===== src/rtl/serial_frame_rx_pkg.sv =====
`default_nettype none
// ============================================================================
// Package : serial_frame_rx_pkg
// Shared defaults and parser state encoding for the serial frame receiver.
// Rev     : 1.0
// ============================================================================
package serial_frame_rx_pkg;

   localparam logic [7:0] c_sync_byte_dflt = 8'hA5;
   localparam int         c_max_len_dflt   = 16;
   localparam int         c_timeout_dflt   = 2000;

   typedef enum logic [2:0] {
      ST_IDLE = 3'd0,
      ST_CMD  = 3'd1,
      ST_LEN  = 3'd2,
      ST_PAY  = 3'd3,
      ST_CHK  = 3'd4
   } state_t;

endpackage
`default_nettype wire


===== src/rtl/serial_frame_rx_byte_timeout.sv =====
`default_nettype none
// ============================================================================
// Module : byte_timeout
// Saturating inter-byte idle counter; expired is high once TIMEOUT is reached.
// Rev    : 1.0
// ============================================================================
module byte_timeout #(
   parameter int TIMEOUT = 2000
) (
   input  logic clk,
   input  logic rst,
   input  logic clear,
   output logic expired
);
   localparam int                   c_cnt_w = $clog2(TIMEOUT + 1);
   localparam logic [c_cnt_w-1:0]   c_limit = c_cnt_w'(TIMEOUT);

   logic [c_cnt_w-1:0] r_count;

   always_ff @(posedge clk) begin
      if (rst || clear) begin
         r_count <= '0;
      end else if (r_count != c_limit) begin
         r_count <= r_count + 1'b1;
      end
   end

   assign expired = (r_count == c_limit);

endmodule
`default_nettype wire


===== src/rtl/serial_frame_rx.sv =====
`default_nettype none
// ============================================================================
// Module : serial_frame_rx
// Parses SYNC/CMD/LEN/payload/CHK byte frames delivered by a serial receiver.
// Rev    : 1.0
// ============================================================================
module serial_frame_rx
   import serial_frame_rx_pkg::*;
#(
   parameter logic [7:0] SYNC_BYTE = c_sync_byte_dflt,
   parameter int         MAX_LEN   = c_max_len_dflt,
   parameter int         TIMEOUT   = c_timeout_dflt
) (
   input  logic       clk,
   input  logic       rst,
   input  logic [7:0] rx_data,
   input  logic       rx_done,
   output logic [7:0] cmd,
   output logic [4:0] len,
   output logic       wr_en,
   output logic [3:0] wr_addr,
   output logic [7:0] wr_data,
   output logic       frame_valid,
   output logic       frame_err
);
   localparam logic [7:0] c_max_len_b = 8'(MAX_LEN);

   state_t     r_state;
   state_t     w_next_state;
   logic [7:0] r_shadow_cmd;
   logic [7:0] r_xor;
   logic [4:0] r_index;
   logic [4:0] r_len_exp;
   logic [7:0] r_cmd;
   logic [4:0] r_len;
   logic       r_wr_en;
   logic [3:0] r_wr_addr;
   logic [7:0] r_wr_data;
   logic       r_valid;
   logic       r_err;

   logic       w_expired;
   logic       w_to_clear;
   logic       w_last;
   logic       w_load_cmd;
   logic       w_load_len;
   logic       w_accept_pay;
   logic       w_good;
   logic       w_bad;

   assign w_to_clear = rx_done | (r_state == ST_IDLE);
   assign w_last     = (r_index == (r_len_exp - 5'd1));

   byte_timeout #(
      .TIMEOUT (TIMEOUT)
   ) u_timeout (
      .clk     (clk),
      .rst     (rst),
      .clear   (w_to_clear),
      .expired (w_expired)
   );

   always_ff @(posedge clk) begin
      if (rst) begin
         r_state <= ST_IDLE;
      end else begin
         r_state <= w_next_state;
      end
   end

   // A byte strobe always takes priority over an expiring idle counter.
   always_comb begin
      w_next_state = r_state;
      w_load_cmd   = 1'b0;
      w_load_len   = 1'b0;
      w_accept_pay = 1'b0;
      w_good       = 1'b0;
      w_bad        = 1'b0;
      if (rx_done) begin
         case (r_state)
            ST_IDLE: begin
               if (rx_data == SYNC_BYTE) w_next_state = ST_CMD;
            end
            ST_CMD: begin
               w_load_cmd   = 1'b1;
               w_next_state = ST_LEN;
            end
            ST_LEN: begin
               w_load_len = 1'b1;
               if (rx_data == 8'd0) begin
                  w_next_state = ST_CHK;
               end else if (rx_data <= c_max_len_b) begin
                  w_next_state = ST_PAY;
               end else begin
                  w_bad        = 1'b1;
                  w_next_state = ST_IDLE;
               end
            end
            ST_PAY: begin
               w_accept_pay = 1'b1;
               if (w_last) w_next_state = ST_CHK;
            end
            ST_CHK: begin
               if (rx_data == r_xor) w_good = 1'b1;
               else                  w_bad  = 1'b1;
               w_next_state = ST_IDLE;
            end
            default: w_next_state = ST_IDLE;
         endcase
      end else if (w_expired && (r_state != ST_IDLE)) begin
         w_bad        = 1'b1;
         w_next_state = ST_IDLE;
      end
   end

   always_ff @(posedge clk) begin
      if (rst) begin
         r_shadow_cmd <= '0;
         r_xor        <= '0;
         r_index      <= '0;
         r_len_exp    <= '0;
         r_cmd        <= '0;
         r_len        <= '0;
         r_wr_en      <= 1'b0;
         r_wr_addr    <= '0;
         r_wr_data    <= '0;
         r_valid      <= 1'b0;
         r_err        <= 1'b0;
      end else begin
         r_wr_en <= w_accept_pay;
         r_valid <= w_good;
         r_err   <= w_bad;
         if (w_load_cmd) begin
            r_shadow_cmd <= rx_data;
            r_xor        <= rx_data;
         end
         if (w_load_len) begin
            r_xor     <= r_xor ^ rx_data;
            r_len_exp <= rx_data[4:0];
            r_index   <= '0;
         end
         if (w_accept_pay) begin
            r_xor     <= r_xor ^ rx_data;
            r_index   <= r_index + 5'd1;
            r_wr_addr <= r_index[3:0];
            r_wr_data <= rx_data;
         end
         // Published frame info only changes on a good checksum.
         if (w_good) begin
            r_cmd <= r_shadow_cmd;
            r_len <= r_len_exp;
         end
      end
   end

   assign cmd         = r_cmd;
   assign len         = r_len;
   assign wr_en       = r_wr_en;
   assign wr_addr     = r_wr_addr;
   assign wr_data     = r_wr_data;
   assign frame_valid = r_valid;
   assign frame_err   = r_err;

endmodule
`default_nettype wire


===== config.mk =====
export PLATFORM = asap7
export DESIGN_NAME = serial_frame_rx
export DESIGN_NICKNAME = d
export VERILOG_FILES = /design/src/rtl/serial_frame_rx_pkg.sv /design/src/rtl/serial_frame_rx_byte_timeout.sv /design/src/rtl/serial_frame_rx.sv
export SDC_FILE = /design/constraint.sdc
export NUM_CORES = 1
export LEC_CHECK = 0
export ABC_AREA = 1
export ABC_CLOCK_PERIOD_IN_PS = 180
export BUFFER_PORTS_ARGS = -buffer_cell BUFx2_ASAP7_75t_R
export CAP_MARGIN = 20
export CORE_UTILIZATION = 26
export CORNER = BC
export CTS_CLUSTER_SIZE = 20
export DETAILED_ROUTE_END_ITERATION = 7
export SLEW_MARGIN = 20
export SYNTH_ARGS = -nofsm -noshare
export SYNTH_HDL_FRONTEND = slang
export SYNTH_SLANG_ARGS = --single-unit

===== constraint.sdc =====
# times in ps, capacitances in fF
create_clock -name clk -period 180 [get_ports clk]
set_input_delay 54 -clock clk [delete_from_list [all_inputs] [get_ports clk]]
set_output_delay 54 -clock clk [all_outputs]
set_load 0.5 [all_outputs]

===== asap7_excerpts/config.mk =====
# From asap7/config.mk (excerpt)
# The design's config.mk overrides what is set with ?=.
export DONT_USE_CELLS          = *x1p*_ASAP7* *xp*_ASAP7*
export DONT_USE_CELLS          += SDF* ICG*
export IO_PLACER_H             ?= M4
export IO_PLACER_V             ?= M5
export MIN_ROUTING_LAYER       ?= M2
export MIN_CLK_ROUTING_LAYER   ?= M4
export MAX_ROUTING_LAYER       ?= M7

===== asap7_excerpts/tech.lef =====
# From asap7/lef/asap7_tech_1x_201209.lef (excerpt)
LAYER M1
  TYPE ROUTING ;
  DIRECTION VERTICAL ;
  PITCH 0.036 ;
  WIDTH 0.018 ;
END M1
LAYER M2
  TYPE ROUTING ;
  DIRECTION HORIZONTAL ;
  WIDTH 0.018 ;
  PITCH 0.045 0.036 ;
END M2
LAYER M3
  TYPE ROUTING ;
  DIRECTION VERTICAL ;
  PITCH 0.036 ;
  WIDTH 0.018 ;
END M3
LAYER M4
  TYPE ROUTING ;
  DIRECTION HORIZONTAL ;
  PITCH 0.048 ;
  WIDTH 0.024 ;
END M4
LAYER M5
  TYPE ROUTING ;
  DIRECTION VERTICAL ;
  PITCH 0.048 ;
  WIDTH 0.024 ;
END M5
LAYER M6
  TYPE ROUTING ;
  DIRECTION HORIZONTAL ;
  PITCH 0.064 ;
  WIDTH 0.032 ;
END M6
LAYER M7
  TYPE ROUTING ;
  DIRECTION VERTICAL ;
  PITCH 0.064 ;
  WIDTH 0.032 ;
  TYPE ROUTING ;
  DIRECTION VERTICAL ;
END M7
# From asap7/lef/asap7sc7p5t_28_R_1x_220121a.lef (excerpt)
SITE asap7sc7p5t
  CLASS CORE ;
  SIZE 0.054 BY 0.270 ;
END asap7sc7p5t

===== asap7_excerpts/setRC.tcl =====
# From asap7/setRC.tcl (excerpt)
# Resistance in kohm and capacitance in fF, per um of wire. Final timing uses extracted values instead.
set_layer_rc -layer M2 -resistance 4.62311E-02 -capacitance 1.84542E-01
set_layer_rc -layer M3 -resistance 3.63251E-02 -capacitance 1.53955E-01
set_layer_rc -layer M4 -resistance 2.03083E-02 -capacitance 1.89434E-01
set_layer_rc -layer M5 -resistance 1.93005E-02 -capacitance 1.71593E-01
set_layer_rc -layer M6 -resistance 1.18619E-02 -capacitance 1.76146E-01
set_layer_rc -layer M7 -resistance 1.25311E-02 -capacitance 1.47030E-01
set_wire_rc -signal -resistance 3.23151E-02 -capacitance 1.73323E-01
set_wire_rc -clock -resistance 5.13971E-02 -capacitance 1.44549E-01

===== asap7_excerpts/cells.lib =====
/* Excerpt of the cell library that the flow read, with its values unchanged. It holds, for a
   selection of cell families, the type with the most instances after synthesis (run 1). Some cells
   of the worst setup path after layout (run 1) are included. Some of that path's arcs have their
   delay table, with only the index points near the path's slews and loads. Where several tables fit
   an arc's edges, the slowest sets its delay; tables that set no delay on this path are left out.
   Further tables are examples, with their first few index points only. Units and nominal
   conditions, the same in each file, are given once. Other cells, attributes and tables are
   omitted. */
/* asap7/lib/NLDM/asap7sc7p5t_AO_RVT_FF_nldm_211120.lib.gz */
library (asap7sc7p5t_AO_RVT_FF_nldm_211120) {
  delay_model : table_lookup;
  capacitive_load_unit (1,ff);
  leakage_power_unit : "1pW";
  time_unit : "1ps";
  voltage_unit : "1V";
  nom_temperature : 0;
  nom_voltage : 0.77;
  operating_conditions (PVT_0P77V_0C) {
    process : 1;
    temperature : 0;
    voltage : 0.77;
  }
  lu_table_template (delay_template_7x7_x1) {
    variable_1 : input_net_transition;
    variable_2 : total_output_net_capacitance;
  }
  cell (AOI21x1_ASAP7_75t_R) {
    area : 0.11664;
    pin (Y) {
      direction : output;
      function : "(!A1 * !B) + (!A2 * !B)";
      timing () {
        related_pin : "B";
        timing_sense : negative_unate;
        timing_type : combinational;
        when : "(A1 * !A2)";
        cell_rise (delay_template_7x7_x1) {
          index_1 ("10, 20");
          index_2 ("0.36, 0.72");
          values ( \
            "8.05003, 9.04459", \
            "10.1169, 11.4443" \
          );
        }
      }
    }
    pin (A1) {
      direction : input;
      capacitance : 1.23979;
    }
    pin (A2) {
      direction : input;
      capacitance : 1.08977;
    }
    pin (B) {
      direction : input;
      capacitance : 1.24162;
    }
  }
}
/* asap7/lib/NLDM/asap7sc7p5t_INVBUF_RVT_FF_nldm_220122.lib.gz */
library (asap7sc7p5t_INVBUF_RVT_FF_nldm_211120) {
  lu_table_template (delay_template_7x7_x1) {
    variable_1 : input_net_transition;
    variable_2 : total_output_net_capacitance;
  }
  cell (INVx1_ASAP7_75t_R) {
    area : 0.04374;
    leakage_power () {
      value : 32.6162;
    }
    pin (Y) {
      direction : output;
      function : "!A";
    }
    pin (A) {
      direction : input;
      capacitance : 0.683716;
    }
  }
  cell (INVx3_ASAP7_75t_R) {
    area : 0.0729;
    pin (Y) {
      direction : output;
      function : "!A";
      timing () {
        related_pin : "A";
        timing_sense : negative_unate;
        timing_type : combinational;
        cell_fall (delay_template_7x7_x1) {
          index_1 ("20, 40");
          index_2 ("1.44, 2.88");
          values ( \
            "6.05869, 8.23703", \
            "7.5174, 10.3766" \
          );
        }
      }
    }
    pin (A) {
      direction : input;
      capacitance : 1.95945;
    }
  }
}
/* asap7/lib/NLDM/asap7sc7p5t_OA_RVT_FF_nldm_211120.lib.gz */
library (asap7sc7p5t_OA_RVT_FF_nldm_211120) {
  lu_table_template (delay_template_7x7_x1) {
    variable_1 : input_net_transition;
    variable_2 : total_output_net_capacitance;
  }
  cell (OAI21x1_ASAP7_75t_R) {
    area : 0.11664;
    pin (Y) {
      direction : output;
      function : "(!A1 * !A2) + (!B)";
      timing () {
        related_pin : "B";
        timing_sense : negative_unate;
        timing_type : combinational;
        when : "(!A1 * A2)";
        cell_fall (delay_template_7x7_x1) {
          index_1 ("5, 10, 20");
          index_2 ("1.44, 2.88");
          values ( \
            "7.94793, 10.8912", \
            "9.36725, 12.2977", \
            "11.7389, 15.2334" \
          );
        }
      }
    }
    pin (A1) {
      direction : input;
      capacitance : 1.23921;
    }
    pin (A2) {
      direction : input;
      capacitance : 1.07892;
    }
    pin (B) {
      direction : input;
      capacitance : 1.37889;
    }
  }
}
/* asap7/lib/NLDM/asap7sc7p5t_SIMPLE_RVT_FF_nldm_211120.lib.gz */
library (asap7sc7p5t_SIMPLE_RVT_FF_nldm_250407) {
  lu_table_template (delay_template_7x7) {
    variable_1 : input_net_transition;
    variable_2 : total_output_net_capacitance;
  }
  power_lut_template (power_template_7x7) {
    variable_1 : input_transition_time;
    variable_2 : total_output_net_capacitance;
  }
  cell (AND2x4_ASAP7_75t_R) {
    area : 0.1458;
    pin (Y) {
      direction : output;
      function : "(A * B)";
      timing () {
        related_pin : "B";
        timing_sense : positive_unate;
        timing_type : combinational;
        cell_fall (delay_template_7x7) {
          index_1 ("20, 40");
          index_2 ("2.88, 5.76");
          values ( \
            "18.1853, 20.4022", \
            "22.8465, 25.1844" \
          );
        }
      }
    }
    pin (A) {
      direction : input;
      capacitance : 1.12829;
    }
    pin (B) {
      direction : input;
      capacitance : 1.0873;
    }
  }
  cell (NAND2x1_ASAP7_75t_R) {
    area : 0.08748;
    cell_leakage_power : 73.0228;
    leakage_power () {
      value : 73.0228;
    }
    pin (Y) {
      direction : output;
      function : "(!A) + (!B)";
    }
    pin (A) {
      direction : input;
      capacitance : 1.07898;
    }
    pin (B) {
      direction : input;
      capacitance : 1.08055;
    }
  }
  cell (NAND2x2_ASAP7_75t_R) {
    area : 0.1458;
    pin (Y) {
      direction : output;
      function : "(!A) + (!B)";
      timing () {
        related_pin : "B";
        timing_sense : negative_unate;
        timing_type : combinational;
        cell_rise (delay_template_7x7) {
          index_1 ("5, 10");
          index_2 ("2.88, 5.76");
          values ( \
            "8.44249, 12.4331", \
            "10.0419, 14.0515" \
          );
        }
      }
    }
    pin (A) {
      direction : input;
      capacitance : 2.09909;
    }
    pin (B) {
      direction : input;
      capacitance : 2.22176;
    }
  }
  cell (NOR2x1_ASAP7_75t_R) {
    area : 0.08748;
    cell_leakage_power : 45.8729;
    leakage_power () {
      value : 45.8729;
    }
    pin (Y) {
      direction : output;
      function : "(!A * !B)";
      internal_power () {
        related_pin : "B";
        rise_power (power_template_7x7) {
          index_1 ("5, 10");
          index_2 ("0.72, 1.44");
          values ( \
            "0.582777, 0.596245", \
            "0.567803, 0.578972" \
          );
        }
      }
    }
    pin (A) {
      direction : input;
      capacitance : 1.08944;
    }
    pin (B) {
      direction : input;
      capacitance : 1.10419;
    }
  }
  cell (OR3x2_ASAP7_75t_R) {
    area : 0.10206;
    pin (Y) {
      direction : output;
      function : "(A) + (B) + (C)";
      timing () {
        related_pin : "A";
        timing_sense : positive_unate;
        timing_type : combinational;
        cell_fall (delay_template_7x7) {
          index_1 ("5, 10, 20");
          index_2 ("5.76, 11.52, 23.04");
          values ( \
            "30.3851, 38.3175, 52.4881", \
            "31.597, 39.5291, 53.6926", \
            "34.4338, 42.3575, 56.557" \
          );
        }
      }
    }
    pin (A) {
      direction : input;
      capacitance : 0.654571;
    }
    pin (B) {
      direction : input;
      capacitance : 0.613134;
    }
    pin (C) {
      direction : input;
      capacitance : 0.643408;
    }
  }
}
/* asap7/lib/NLDM/asap7sc7p5t_SEQ_RVT_FF_nldm_220123.lib */
library (asap7sc7p5t_SEQ_RVT_FF_nldm_220123) {
  lu_table_template (delay_template_7x7) {
    variable_1 : input_net_transition;
    variable_2 : total_output_net_capacitance;
  }
  power_lut_template (passive_power_template_7x1) {
    variable_1 : input_transition_time;
  }
  cell (DFFHQNx1_ASAP7_75t_R) {
    area : 0.2916;
    leakage_power () {
      value : 150.698;
    }
    pin (QN) {
      direction : output;
      function : "IQN";
    }
    pin (CLK) {
      direction : input;
      capacitance : 0.52201;
      internal_power () {
        when : "(!D * !QN)";
        fall_power (passive_power_template_7x1) {
          index_1 ("5, 10");
          values ( \
            "0.729938, 0.724046" \
          );
        }
      }
    }
    pin (D) {
      direction : input;
      capacitance : 0.62135;
    }
    ff (IQN,IQNN) {
      clocked_on : "CLK";
      next_state : "!D";
    }
  }
  cell (DFFHQNx2_ASAP7_75t_R) {
    area : 0.30618;
    pin (QN) {
      direction : output;
      function : "IQN";
      timing () {
        related_pin : "CLK";
        timing_sense : non_unate;
        timing_type : rising_edge;
        cell_fall (delay_template_7x7) {
          index_1 ("5, 10, 20");
          index_2 ("2.88, 5.76");
          values ( \
            "43.9944, 50.5164", \
            "45.5373, 52.0612", \
            "48.2708, 54.794" \
          );
        }
      }
    }
    pin (CLK) {
      direction : input;
      capacitance : 0.521959;
    }
    pin (D) {
      direction : input;
      capacitance : 0.621553;
    }
    ff (IQN,IQNN) {
      clocked_on : "CLK";
      next_state : "!D";
    }
  }
}

# == Yosys cells after proc, flatten, opt, wreduce, memory -nomap -nowiden ==
# Cells that the tools add are included.
# classes
add_sub_neg,3
order_cmp,1
eq_ne,11
mux,27
bitwise,2
n_reduce_logical,9
# ops
cell,n
2-to-1 mux 8 bit,3
2-to-1 mux 3 bit,5
2-to-1 mux 1 bit,14
one-hot mux 3 bit (4 select lines),1
"adder 11 x 1 -> 11 bit, second input constant",1
"equality test 11 bit, second input constant",1
"inequality test 11 bit, second input constant",1
2-to-1 mux 5 bit,2
equality test 8 bit,1
"equality test 8 bit, second input constant",1
"<= comparator 8 x 5 -> 1 bit, second input constant",1
logical NOT 8 bit,1
bitwise XOR 8 bit,1
"equality test 3 x 2 -> 1 bit, second input constant",2
nonzero test 3 bit,2
"adder 5 x 1 -> 5 bit, second input constant",1
equality test 5 bit,1
"subtractor 5 x 1 -> 5 bit, second input constant",1
nonzero test 2 bit,2
"equality test 3 x 1 -> 1 bit, second input constant",1
"equality test 3 bit, second input constant",1
logical NOT 3 bit,1
"inequality test 3 x 2 -> 1 bit, second input constant",1
"inequality test 3 bit, second input constant",1
other kinds (6),6
# totals
reg_bits,68
input_bits,11
out_inout_bits,28

# == Depth between registers and ports, before layout ==
# Gate-level depths: netlist (run 1).
# depth
ltp_word,6
ltp_mapped,10

# == By module ==
# From an unflattened synthesis (run 1), not the netlist that was laid out.
# unflattened
hier_cells,433
area_unflattened_um2,53.567
# modules_own_cells
module,instances,cells_per_inst,area_per_inst_um2,seq_area_each_um2
serial_frame_rx,1,369,45.388,16.621
byte_timeout,1,64,8.179,3.208

# == Least setup slack after synthesis (run 1) ==
# OpenSTA, ideal clock, no wires.
# synth_timing
path_type,reg-to-reg
startpoint,register r_state[0]
endpoint,register u_timeout.r_count[6]
setup_ps,15.2
arrival_time_ps,167.1
slack_ps,-2.3
path_stages_with_launch,8
period_less_slack_ps,182.3
path_cell_list,DFFHQNx1 AND2x4 BUFx12f NAND2x2 INVx3 OR3x2 INVx6 AND3x2
# synth_between
elab_chain_cells,3
# synth_rtl
element,line,rtl
start: declaration,serial_frame_rx.sv:28,state_t r_state;
start signal: assignment,serial_frame_rx.sv:67,r_state <= w_next_state;
logical NOT 3 bit,serial_frame_rx.sv:51,assign w_to_clear = rx_done | (r_state == ST_IDLE);
OR 1 bit,serial_frame_rx.sv:51,
logical OR 1 bit,serial_frame_rx_byte_timeout.sv:21,if (rst || clear) begin
end signal: assignment,serial_frame_rx_byte_timeout.sv:24,r_count <= r_count + 1'b1;
end: declaration,serial_frame_rx_byte_timeout.sv:18,logic [c_cnt_w-1:0] r_count;
# Every way passes these cells.
# A chain may end at the register's enable or synchronous reset.

# == Worst setup path after layout (run 1) ==
# layout_timing
startpoint,register r_state[0]
endpoint,register u_timeout.r_count[9]
# Same word-level chain as after synthesis.

# == The excerpt's cells in the synthesized netlist (run 1) ==
# synth_cell_usage
cell_type,n,area_um2
INVx1,73,3.193
DFFHQNx1,68,19.829
NOR2x1,46,4.024
NAND2x1,33,2.887
AOI21x1,14,1.633
OAI21x1,13,1.516
NAND2x2,3,0.437
AND2x4,1,0.146
OR3x2,1,0.102
INVx3,1,0.073
other types (27),166,18.881
all cells,419,52.721

# == Worst setup path after layout (run 1), arc by arc ==
# Extracted parasitics: loads include the wires, and delays are computed at the effective capacitance, not at the whole load.
# layout_launch
path_type,reg-to-reg
launch_clk_at_ps,47.4
# layout_arcs
cell_type,arc,edges,wire_delay_in_ps,in_slew_ps,fanout,load_fF,arc_delay_ps,t_out_ps
DFFHQNx2,CLK to QN,rise to fall,0.0,17.4,5,4.45,50.9,98.2
AND2x4,B to Y,fall to fall,0.6,26.5,3,4.12,20.5,119.3
NAND2x2,B to Y,fall to rise,0.4,9.7,3,4.67,12.2,132.0
INVx3,A to Y,rise to fall,0.5,25.9,2,2.09,7.5,139.9
OR3x2,A to Y,fall to fall,0.1,9.4,5,9.35,35.6,175.7
INVx6,A to Y,fall to rise,1.3,32.4,7,8.82,13.6,190.5
OAI21x1,B to Y,rise to fall,0.3,17.8,1,1.55,11.4,202.3
AOI21x1,B to Y,fall to rise,0.2,15.2,1,0.72,10.3,212.7
# layout_capture
arrival_time_ps,212.8
required_time_ps,219.0
slack_ps,6.2

==> qor.yml, run 1 <==
run_status:
  status: "completed"
routing:
  drt_wl_total_um: 1050
  detail-route-antenna-nets: 0
  drt_iter0_drc: 55
  drc: 0
  dr.pass1.iters: 2
  wire_per_inst_um: 1.70
  routed-via-count: 3632
  via_per_inst: 5.91
sta:
  period_needed_ps: 174
  rsz0062_at_grt: "true"
  worst-slew-pin-transition_ps: 56.9
  finalSetupViolations: 0
  slew_viol_final: 0
  max_freq_mhz: 5750
  finalCritPeriodShare_pct: 96.6
  tns_ps: 0
  fin_skew_ps: 2.70
  relSlewSlack_pct: 82.2
  hold_viol: 0
synthesis:
  synth_top_area_cell: "DFFHQNx1"
  ys_seq_elements: 68
  syn_nets: 430
  syn_area_per_cell_um2: 0.126
  synth-seq-area-share_pct: 37.6
  synth_area_leaders: "DFFHQNx1 38%, NOR2x1 7.6%, INVx1 6.1%"
  yosys.cell_types.count: 37
  ys_warn_count: 1
  postSynthCellCount: 419
  synth_top_area_share_pct: 37.6
  syn_area_um2: 52.7
setup_path:
  cp_cell_sequence: "AND2x4, NAND2x2, INVx3, OR3x2, INVx6, OAI21x1, AOI21x1"
  arrival_ps: 213
  cp-end-kind: "flip-flop"
  max_stage_delay_ps: 51
  required_ps: 219
  critical-path-slowest-cell: "DFFHQNx2"
  setup.worst_path.start_class: "flip-flop"
  crit_type: "flip-flop to flip-flop"
  r2r_cells: 7
  crit_fanout: 7
cells_and_area:
  nNetsFinal: 517
  syn_to_final_growth_pct: 22.4
  multiInputGateArea_um2: 27.6
  fillers: 929
  drive_above_1_share_pct: 40.1
  seqCellArea_um2: 19.9
  num_antenna_cells: 0
  fin_area_um2: 64.5
  fin_util_pct: 32.4
clocking:
  root_buffer: "BUFx4"
  cts_tree: "done"
  cts_inserted_buffers: 9
  h-tree-depth: 3
  postCtsHoldBufs: 0
  clkSinkCount: 68
  cts_buffer_depth: 2
  clk_latency_ps: 48
  clkTransAtPathRegs_ps: 18
placement:
  gp_congestion: 0.550
  io_buffers: 38
  place_area_um2: 62.1
  hpwl_um: 825
floorplan:
  core_um2: 199
  start_util_pct: 26.4
  io_pins: 39
  die_h_um: 16.2
  num_rows: 52
  die_w_um: 16.2
  die-area_um2: 264
hold_path:
  hold_depth: 3
  hold_path_class: "primary input to flip-flop"
global_routing:
  track_usage_pct: 5.10
  grt_pass1_vias: 3572
  overflow: 0
  grt_max_degree: 42
  grt_pass1_wl_um: 1710
pwr:
  power.density_nw_per_um2: 27900
  finalPower_w: 0.00180
  p_leak_nw: 44.2
  ir_worst_vdd_uv: 5620
job:
  max_cap_violations: 0
[critical path: cells and delay by family (launching register included)]
family,cells,cell delay (ps)
DFF,1,51
AOI/OAI and AO/OA,2,22
buffers and inverters,2,21
and+or+nand+nor,3,68
[layer usage]
metal	vias up	part of all wire (%)	global-route usage [%]	wire [um]
M1	1529	-	-	-
M2	1928	39	10.9	405
M3	139	51	10.2	530
M4	36	7.1	1.82	74
M5	0	3.5	1.95	37
M6	0	0	0	0
M7	-	0	0	0
[area by class of cell]
| class | instances | share of cell area [%] |
|---|---|---|
| clock buffers | 12 | 2.96 |
| repair buffers | 95 | 12.8 |
| well taps | 104 | 4.70 |
| inverters | 78 | 5.51 |
| clock inverters | 4 | 0.452 |
| multi-input cells | 254 | 42.8 |
| flip-flops and latches | 68 | 30.8 |
[power breakdown]
part / total (W) / switching [W] / internal (W)
Combinational: 0.000585 / 0.000318 / 0.000266
Sequential: 0.000697 / 0.0000425 / 0.000655
Clock: 0.000518 / 0.000227 / 0.000291
Total: 0.00180 / 0.000587 / 0.00121
[cells in the mapped netlist, drive strengths merged]
cell	n
INV	78
DFFHQN	68
NOR2	54
NAND2	36
OA21	24
AO21	20
AND3	19
BUF	19
XOR2	15
AOI21	14
OA211	14
OAI21	13
OAI22	8
OR5	8
AND2	7
AND4	5
NAND3	5
AO32	3
OR3	3
OR4	3
XNOR2	2
NOR3	1
[per-stage QoR]
| step | instances | setup WS (ps) | hold slack (ps) |
|---|---|---|---|
| finish | 615 | 6.19 | 30.3 |
| global route | 615 | -1.77 | 30.4 |
| CTS | 613 | 3.23 | 29.6 |
| detailed placement | 597 | -21.1 | 36.9 |
| global placement | 597 | -19.2 | 36.6 |
| floorplan | 419 | -1.93 | 35.6 |
[placed cells by master, fill, tap and decap left out, types with 9 or more instances in the layout]
master and instances:
BUFx4 9, OA21x2 24, DFFHQNx1 66, OAI21x1 13, OA211x2 14, XOR2x2 15, INVx1 73, AOI21x1 14
AND3x1 14, NAND2x1 32, BUFx6f 9, BUFx3 48, BUFx2 38, AO21x1 14, NOR2x1 46
[final timing paths]
path | start | end | slack (ps)
hold / removal | rst | cmd[7] | 30
hold reg to reg | u_timeout.r_count[7] | u_timeout.r_count[7] | 37
setup reg to reg | r_state[0] | u_timeout.r_count[9] | 6
setup / recovery | r_state[0] | u_timeout.r_count[9] | 6
[state kept, by name (all words and copies together), names as in the netlist, 5 cells and up]
register / count
cmd: 8
len: 5
r_index: 5
r_len_exp: 5
r_shadow_cmd: 8
r_xor: 8
u_timeout.r_count: 11
wr_data: 8
[logic make-up after synthesis]
family          count (synthesis)  share of synthesized area (%)
simple gates                  141                           27.0
compound gates                 96                           20.1
flops                          68                           37.6
xor+xnor                       17                           5.17
buf+inv                        97                           10.1
[repair_timing]
action,4_1_cts,5_1_grt
setup buffers,0,2
resized for setup,0,3
setup endpoints to repair,0,6
No activity file was read; power rests on OpenSTA's default activity.
==> run 2: changes to the inputs <==
--- a/config.mk
+++ b/config.mk
@@ -9,7 +9,7 @@
 export ABC_CLOCK_PERIOD_IN_PS = 180
 export BUFFER_PORTS_ARGS = -buffer_cell BUFx2_ASAP7_75t_R
 export CAP_MARGIN = 20
-export CORE_UTILIZATION = 26
+export CORE_UTILIZATION = 35
 export CORNER = BC
 export CTS_CLUSTER_SIZE = 20
 export DETAILED_ROUTE_END_ITERATION = 7
==> qor.yml, run 2 (synthesis results as in run 1) <==
routing:
  via_per_inst: 5.98
  wl_m3_um: 458
  drt_iter0_drc: 84
  wl_m4_um: 76
  drt_wl_total_um: 971
  drc: 0
  detail-route-antenna-nets: 0
  wl_m2_um: 398
  routed-via-count: 3613
  wire_per_inst_um: 1.61
  dr.pass1.iters: 3
placement:
  io_buffers: 38
  pre_cts_slack_ps: -19.9
  dp_cells: 587
  gp_congestion: 0.593
  hpwl_um: 768
clocking:
  clkTransAtPathRegs_ps: 19
  cts_buffer_depth: 2
  cts_tree: "done"
  h-tree-depth: 3
  clkSinkCount: 68
  clk_latency_ps: 49
  root_buffer: "BUFx4"
  cts_inserted_buffers: 9
setup_path:
  setup.worst_path.start_class: "flip-flop"
  crit_fanout: 7
  rrSetupSlack_ps: 5
  crit_start: "r_state[1]"
  r2r-end: "u_timeout.r_count[9]"
  r2r-start: "r_state[1]"
  required_ps: 218
  r2r_cells: 7
  arrival_ps: 213
  cp-end-kind: "flip-flop"
  crit_type: "flip-flop to flip-flop"
sta:
  setup_slack_ps: 5.37
  worst-slew-pin-transition_ps: 49.3
  finalCritPeriodShare_pct: 97.0
  period_needed_ps: 175
  tns_ps: 0
  relSlewSlack_pct: 84.6
  max_freq_mhz: 5730
  slew_viol_final: 0
  fin_skew_ps: 3.28
  rsz0062_at_grt: "false"
  finalSetupViolations: 0
  hold_viol: 0
hold_path:
  hold_path_class: "primary input to flip-flop"
  hp-start: "rx_data[3]"
  min_to: "r_len_exp[3]"
  hold_depth: 2
cells_and_area:
  largest_register: "u_timeout.r_count"
  drive_above_1_share_pct: 40.1
  syn_to_final_growth_pct: 21.5
  largest_reg_flops: 11
  layout_common_cells: "73 x INVx1, 68 x DFFHQNx1, 53 x BUFx3"
  num_antenna_cells: 0
  final_common_cell: "INVx1"
  nNetsFinal: 520
  final_cells: 604
pwr:
  p_leak_nw: 43.6
  ir_worst_vdd_uv: 5440
  power.density_nw_per_um2: 26300
floorplan:
  core_um2: 148
  num_rows: 45
  start_util_pct: 35.6
  die-area_um2: 204
  die_h_um: 14.3
  io_pins: 39
  die_w_um: 14.3
job:
  max_cap_violations: 0
global_routing:
  grt_max_degree: 42
  grt_pass1_wl_um: 1620
  grt_pass1_vias: 3502
  overflow: 0
  track_usage_pct: 6.16
run_status:
  status: "completed"
run 2: cell types whose count changed in the layout (fill, tap and decap cells not counted), sizes merged:
cell,before,now
INV,82,83
CKINVDC,0,2
run 2: final cells by class:
class	instances	area (um^2)
clock inverter	7	1.12
clock buffer	9	0.919
fill	760	84.2
multi-input combinational	254	27.6
tap	90	2.62
inverter	78	3.56
timing repair buffer	98	8.43
sequential	68	19.8
run 2: report_power, final:
group / switching [W] / leakage [nW] / internal (W) / total, W
clock network: 0.000250 / 1.25 / 0.000151 / 0.000401
logic: 0.000318 / 31.1 / 0.000269 / 0.000587
registers: 0.0000426 / 11.2 / 0.000652 / 0.000695
total: 0.000611 / 43.6 / 0.00107 / 0.00168
run 2: metal layers:
layer	global-route usage (%)	vias up	part of all wire (%)
M7	0	-	0
M6	0	0	0
M5	2.49	0	3.9
M4	2.54	39	7.8
M3	11.6	131	47
M2	13.5	1908	41
M1	-	1535	-
run 2: worst max path at each step:
stage / end / cells after the start
final: u_timeout.r_count[9] / 7
after global placement: cmd[1] / 8
after detailed placement: cmd[4] / 8
after global routing: u_timeout.r_count[9] / 7
after CTS: u_timeout.r_count[8] / 8
after floorplan: cmd[1] / 7
run 2: critical path: stages (launching register included):
cell and delay [ps]:
DFFHQNx1 48, AND2x4 23, NAND2x2 12, INVx3 7, OR3x2 36, INVx6 13, OAI21x1 11, AOI21x1 10
run 2: repair_timing:
action,in CTS,in global routing
setup buffers,0,1
hold buffers,0,0
setup endpoints to repair,0,1
gates resized for setup,0,1
run 2: through the flow:
stage               area (um^2)  power [W]  util (%)  hold slack, ps
CTS                        63.9    0.00169      43.1            30.0
detailed placement         61.9    0.00130      41.7            36.8
finish                     64.1    0.00168      43.2            31.7
global placement           61.9    0.00130      41.7            36.6
floorplan                  52.7    0.00118         -            35.6
global route               64.1    0.00174      43.2            29.0
==> run 3: changes to the inputs <==
==> constraint.sdc (replaced) <==
# times in ps, capacitances in fF
create_clock -name clk -period 180 [get_ports clk]
set_input_delay 54 -clock clk [delete_from_list [all_inputs] [get_ports clk]]
set_output_delay 54 -clock clk [all_outputs]
set_load 5 [all_outputs]
==> qor.yml, run 3 (synthesis results as in run 1) <==
clocking:
  cts_tree: "done"
  root_buffer: "BUFx4"
  cts_inserted_buffers: 9
  cts_buffer_depth: 2
  clk_latency_ps: 47
  clkSinkCount: 68
  h-tree-depth: 3
  clkTransAtPathRegs_ps: 17
  postCtsHoldBufs: 0
pwr:
  finalPower_w: 0.00187
  ir_worst_vdd_uv: 5870
  power.density_nw_per_um2: 28800
  p_leak_nw: 45.2
cells_and_area:
  nNetsFinal: 522
  largest_register: "u_timeout.r_count"
  final_common_cell: "INVx1"
  fillers: 731
  drive_above_1_share_pct: 40.4
  fin_area_um2: 64.9
  syn_to_final_growth_pct: 23.1
  num_antenna_cells: 0
  layout_common_cells: "73 x INVx1, 67 x DFFHQNx1, 51 x BUFx3"
  largest_reg_flops: 11
placement:
  place_area_um2: 62.3
  gp_congestion: 0.563
  hpwl_um: 800
  pre_cts_slack_ps: -17.2
  io_buffers: 38
setup_path:
  required_ps: 219
  crit_type: "flip-flop to flip-flop"
  setup.worst_path.start_class: "flip-flop"
  cp-end-kind: "flip-flop"
  arrival_ps: 211
  crit_fanout: 3
sta:
  slew_viol_final: 0
  period_needed_ps: 173
  holdWs_ps: 36.8
  hold_viol: 0
  fin_skew_ps: 3.53
  worst-slew-pin-transition_ps: 50.7
  finalCritPeriodShare_pct: 96.0
  relSlewSlack_pct: 84.2
  max_freq_mhz: 5790
  setup_slack_ps: 7.25
  finalSetupViolations: 0
  tns_ps: 0
  rsz0062_at_grt: "false"
floorplan:
  die_h_um: 14.3
  core_um2: 148
  io_pins: 39
  num_rows: 45
  start_util_pct: 35.6
  die-area_um2: 204
  die_w_um: 14.3
routing:
  routed-via-count: 3648
  detail-route-antenna-nets: 0
  wire_per_inst_um: 1.66
  dr.pass1.iters: 3
  drc: 0
  via_per_inst: 6.03
  drt_iter0_drc: 76
  drt_wl_total_um: 1010
global_routing:
  grt_pass1_wl_um: 1690
  grt_max_degree: 23
  track_usage_pct: 6.42
  overflow: 0
  grt_pass1_vias: 3543
run_status:
  status: "completed"
hold_path:
  hold_path_class: "flip-flop to flip-flop"
job:
  max_cap_violations: 0
run 3: cell count changes in the layout (fill, tap and decap cells not counted), moves of 2 or more:
cell / before / now
INVx5: 4 / 2
BUFx3: 53 / 51
CKINVDCx5p33: 2 / 0
BUFx12: 0 / 2
BUFx6f: 7 / 11
BUFx24: 0 / 2
run 3: final timing paths:
check	from	endpoint	slack (ps)	cells after the start
worst max-delay path	u_timeout.r_count[0]	r_state[0]	7	7
worst max register to register	u_timeout.r_count[0]	r_state[0]	7	7
worst min register to register	u_timeout.r_count[7]	u_timeout.r_count[7]	37	1
worst min-delay path	u_timeout.r_count[7]	u_timeout.r_count[7]	37	1
run 3: metrics by stage:
stage                     utilization (%)  instances
after detailed placement             42.0        589
after global routing                 43.8        605
after CTS                            43.7        604
after global placement               42.0        589
after floorplan                         -        419
final                                43.8        605
run 3: metal layers:
layer / wire [um] / track usage, % / vias up
M4: 58 / 2.66 / 27
M6: 0 / 0 / 0
M1: - / - / 1538
M3: 478 / 12.4 / 122
M5: 25 / 1.81 / 0
M2: 444 / 14.5 / 1961
M7: 0 / 0 / -
run 3: cell type report:
type | count | area (um^2) | share of cell area [%]
repair buffers | 100 | 8.84 | 13.6
well taps | 90 | 2.62 | 4.04
multi-input cells | 254 | 27.6 | 42.5
clock buffers | 13 | 2.26 | 3.48
inverters | 78 | 3.56 | 5.48
flip-flops and latches | 68 | 19.8 | 30.6
clock inverters | 2 | 0.204 | 0.314
run 3: repair_timing:
item / CTS / global route
setup buffers: 0 / 1
gates resized for setup: 0 / 2
hold endpoints to repair: 0 / 0
endpoints found under the setup margin: 0 / 4
run 3: where the power goes:
group	switching [W]	leakage (nW)	internal, W
registers	0.0000394	11.3	0.000654
clock network	0.000221	2.22	0.000350
logic	0.000325	31.8	0.000279
run 3: critical path, cell delays in order (launching register included):
cell,delay [ps]
DFFHQNx1,47
NAND2x1,19
NOR2x1,18
NAND3x1,23
OAI21x1,16
NAND2x1,17
NOR2x1,13
AOI21x1,9
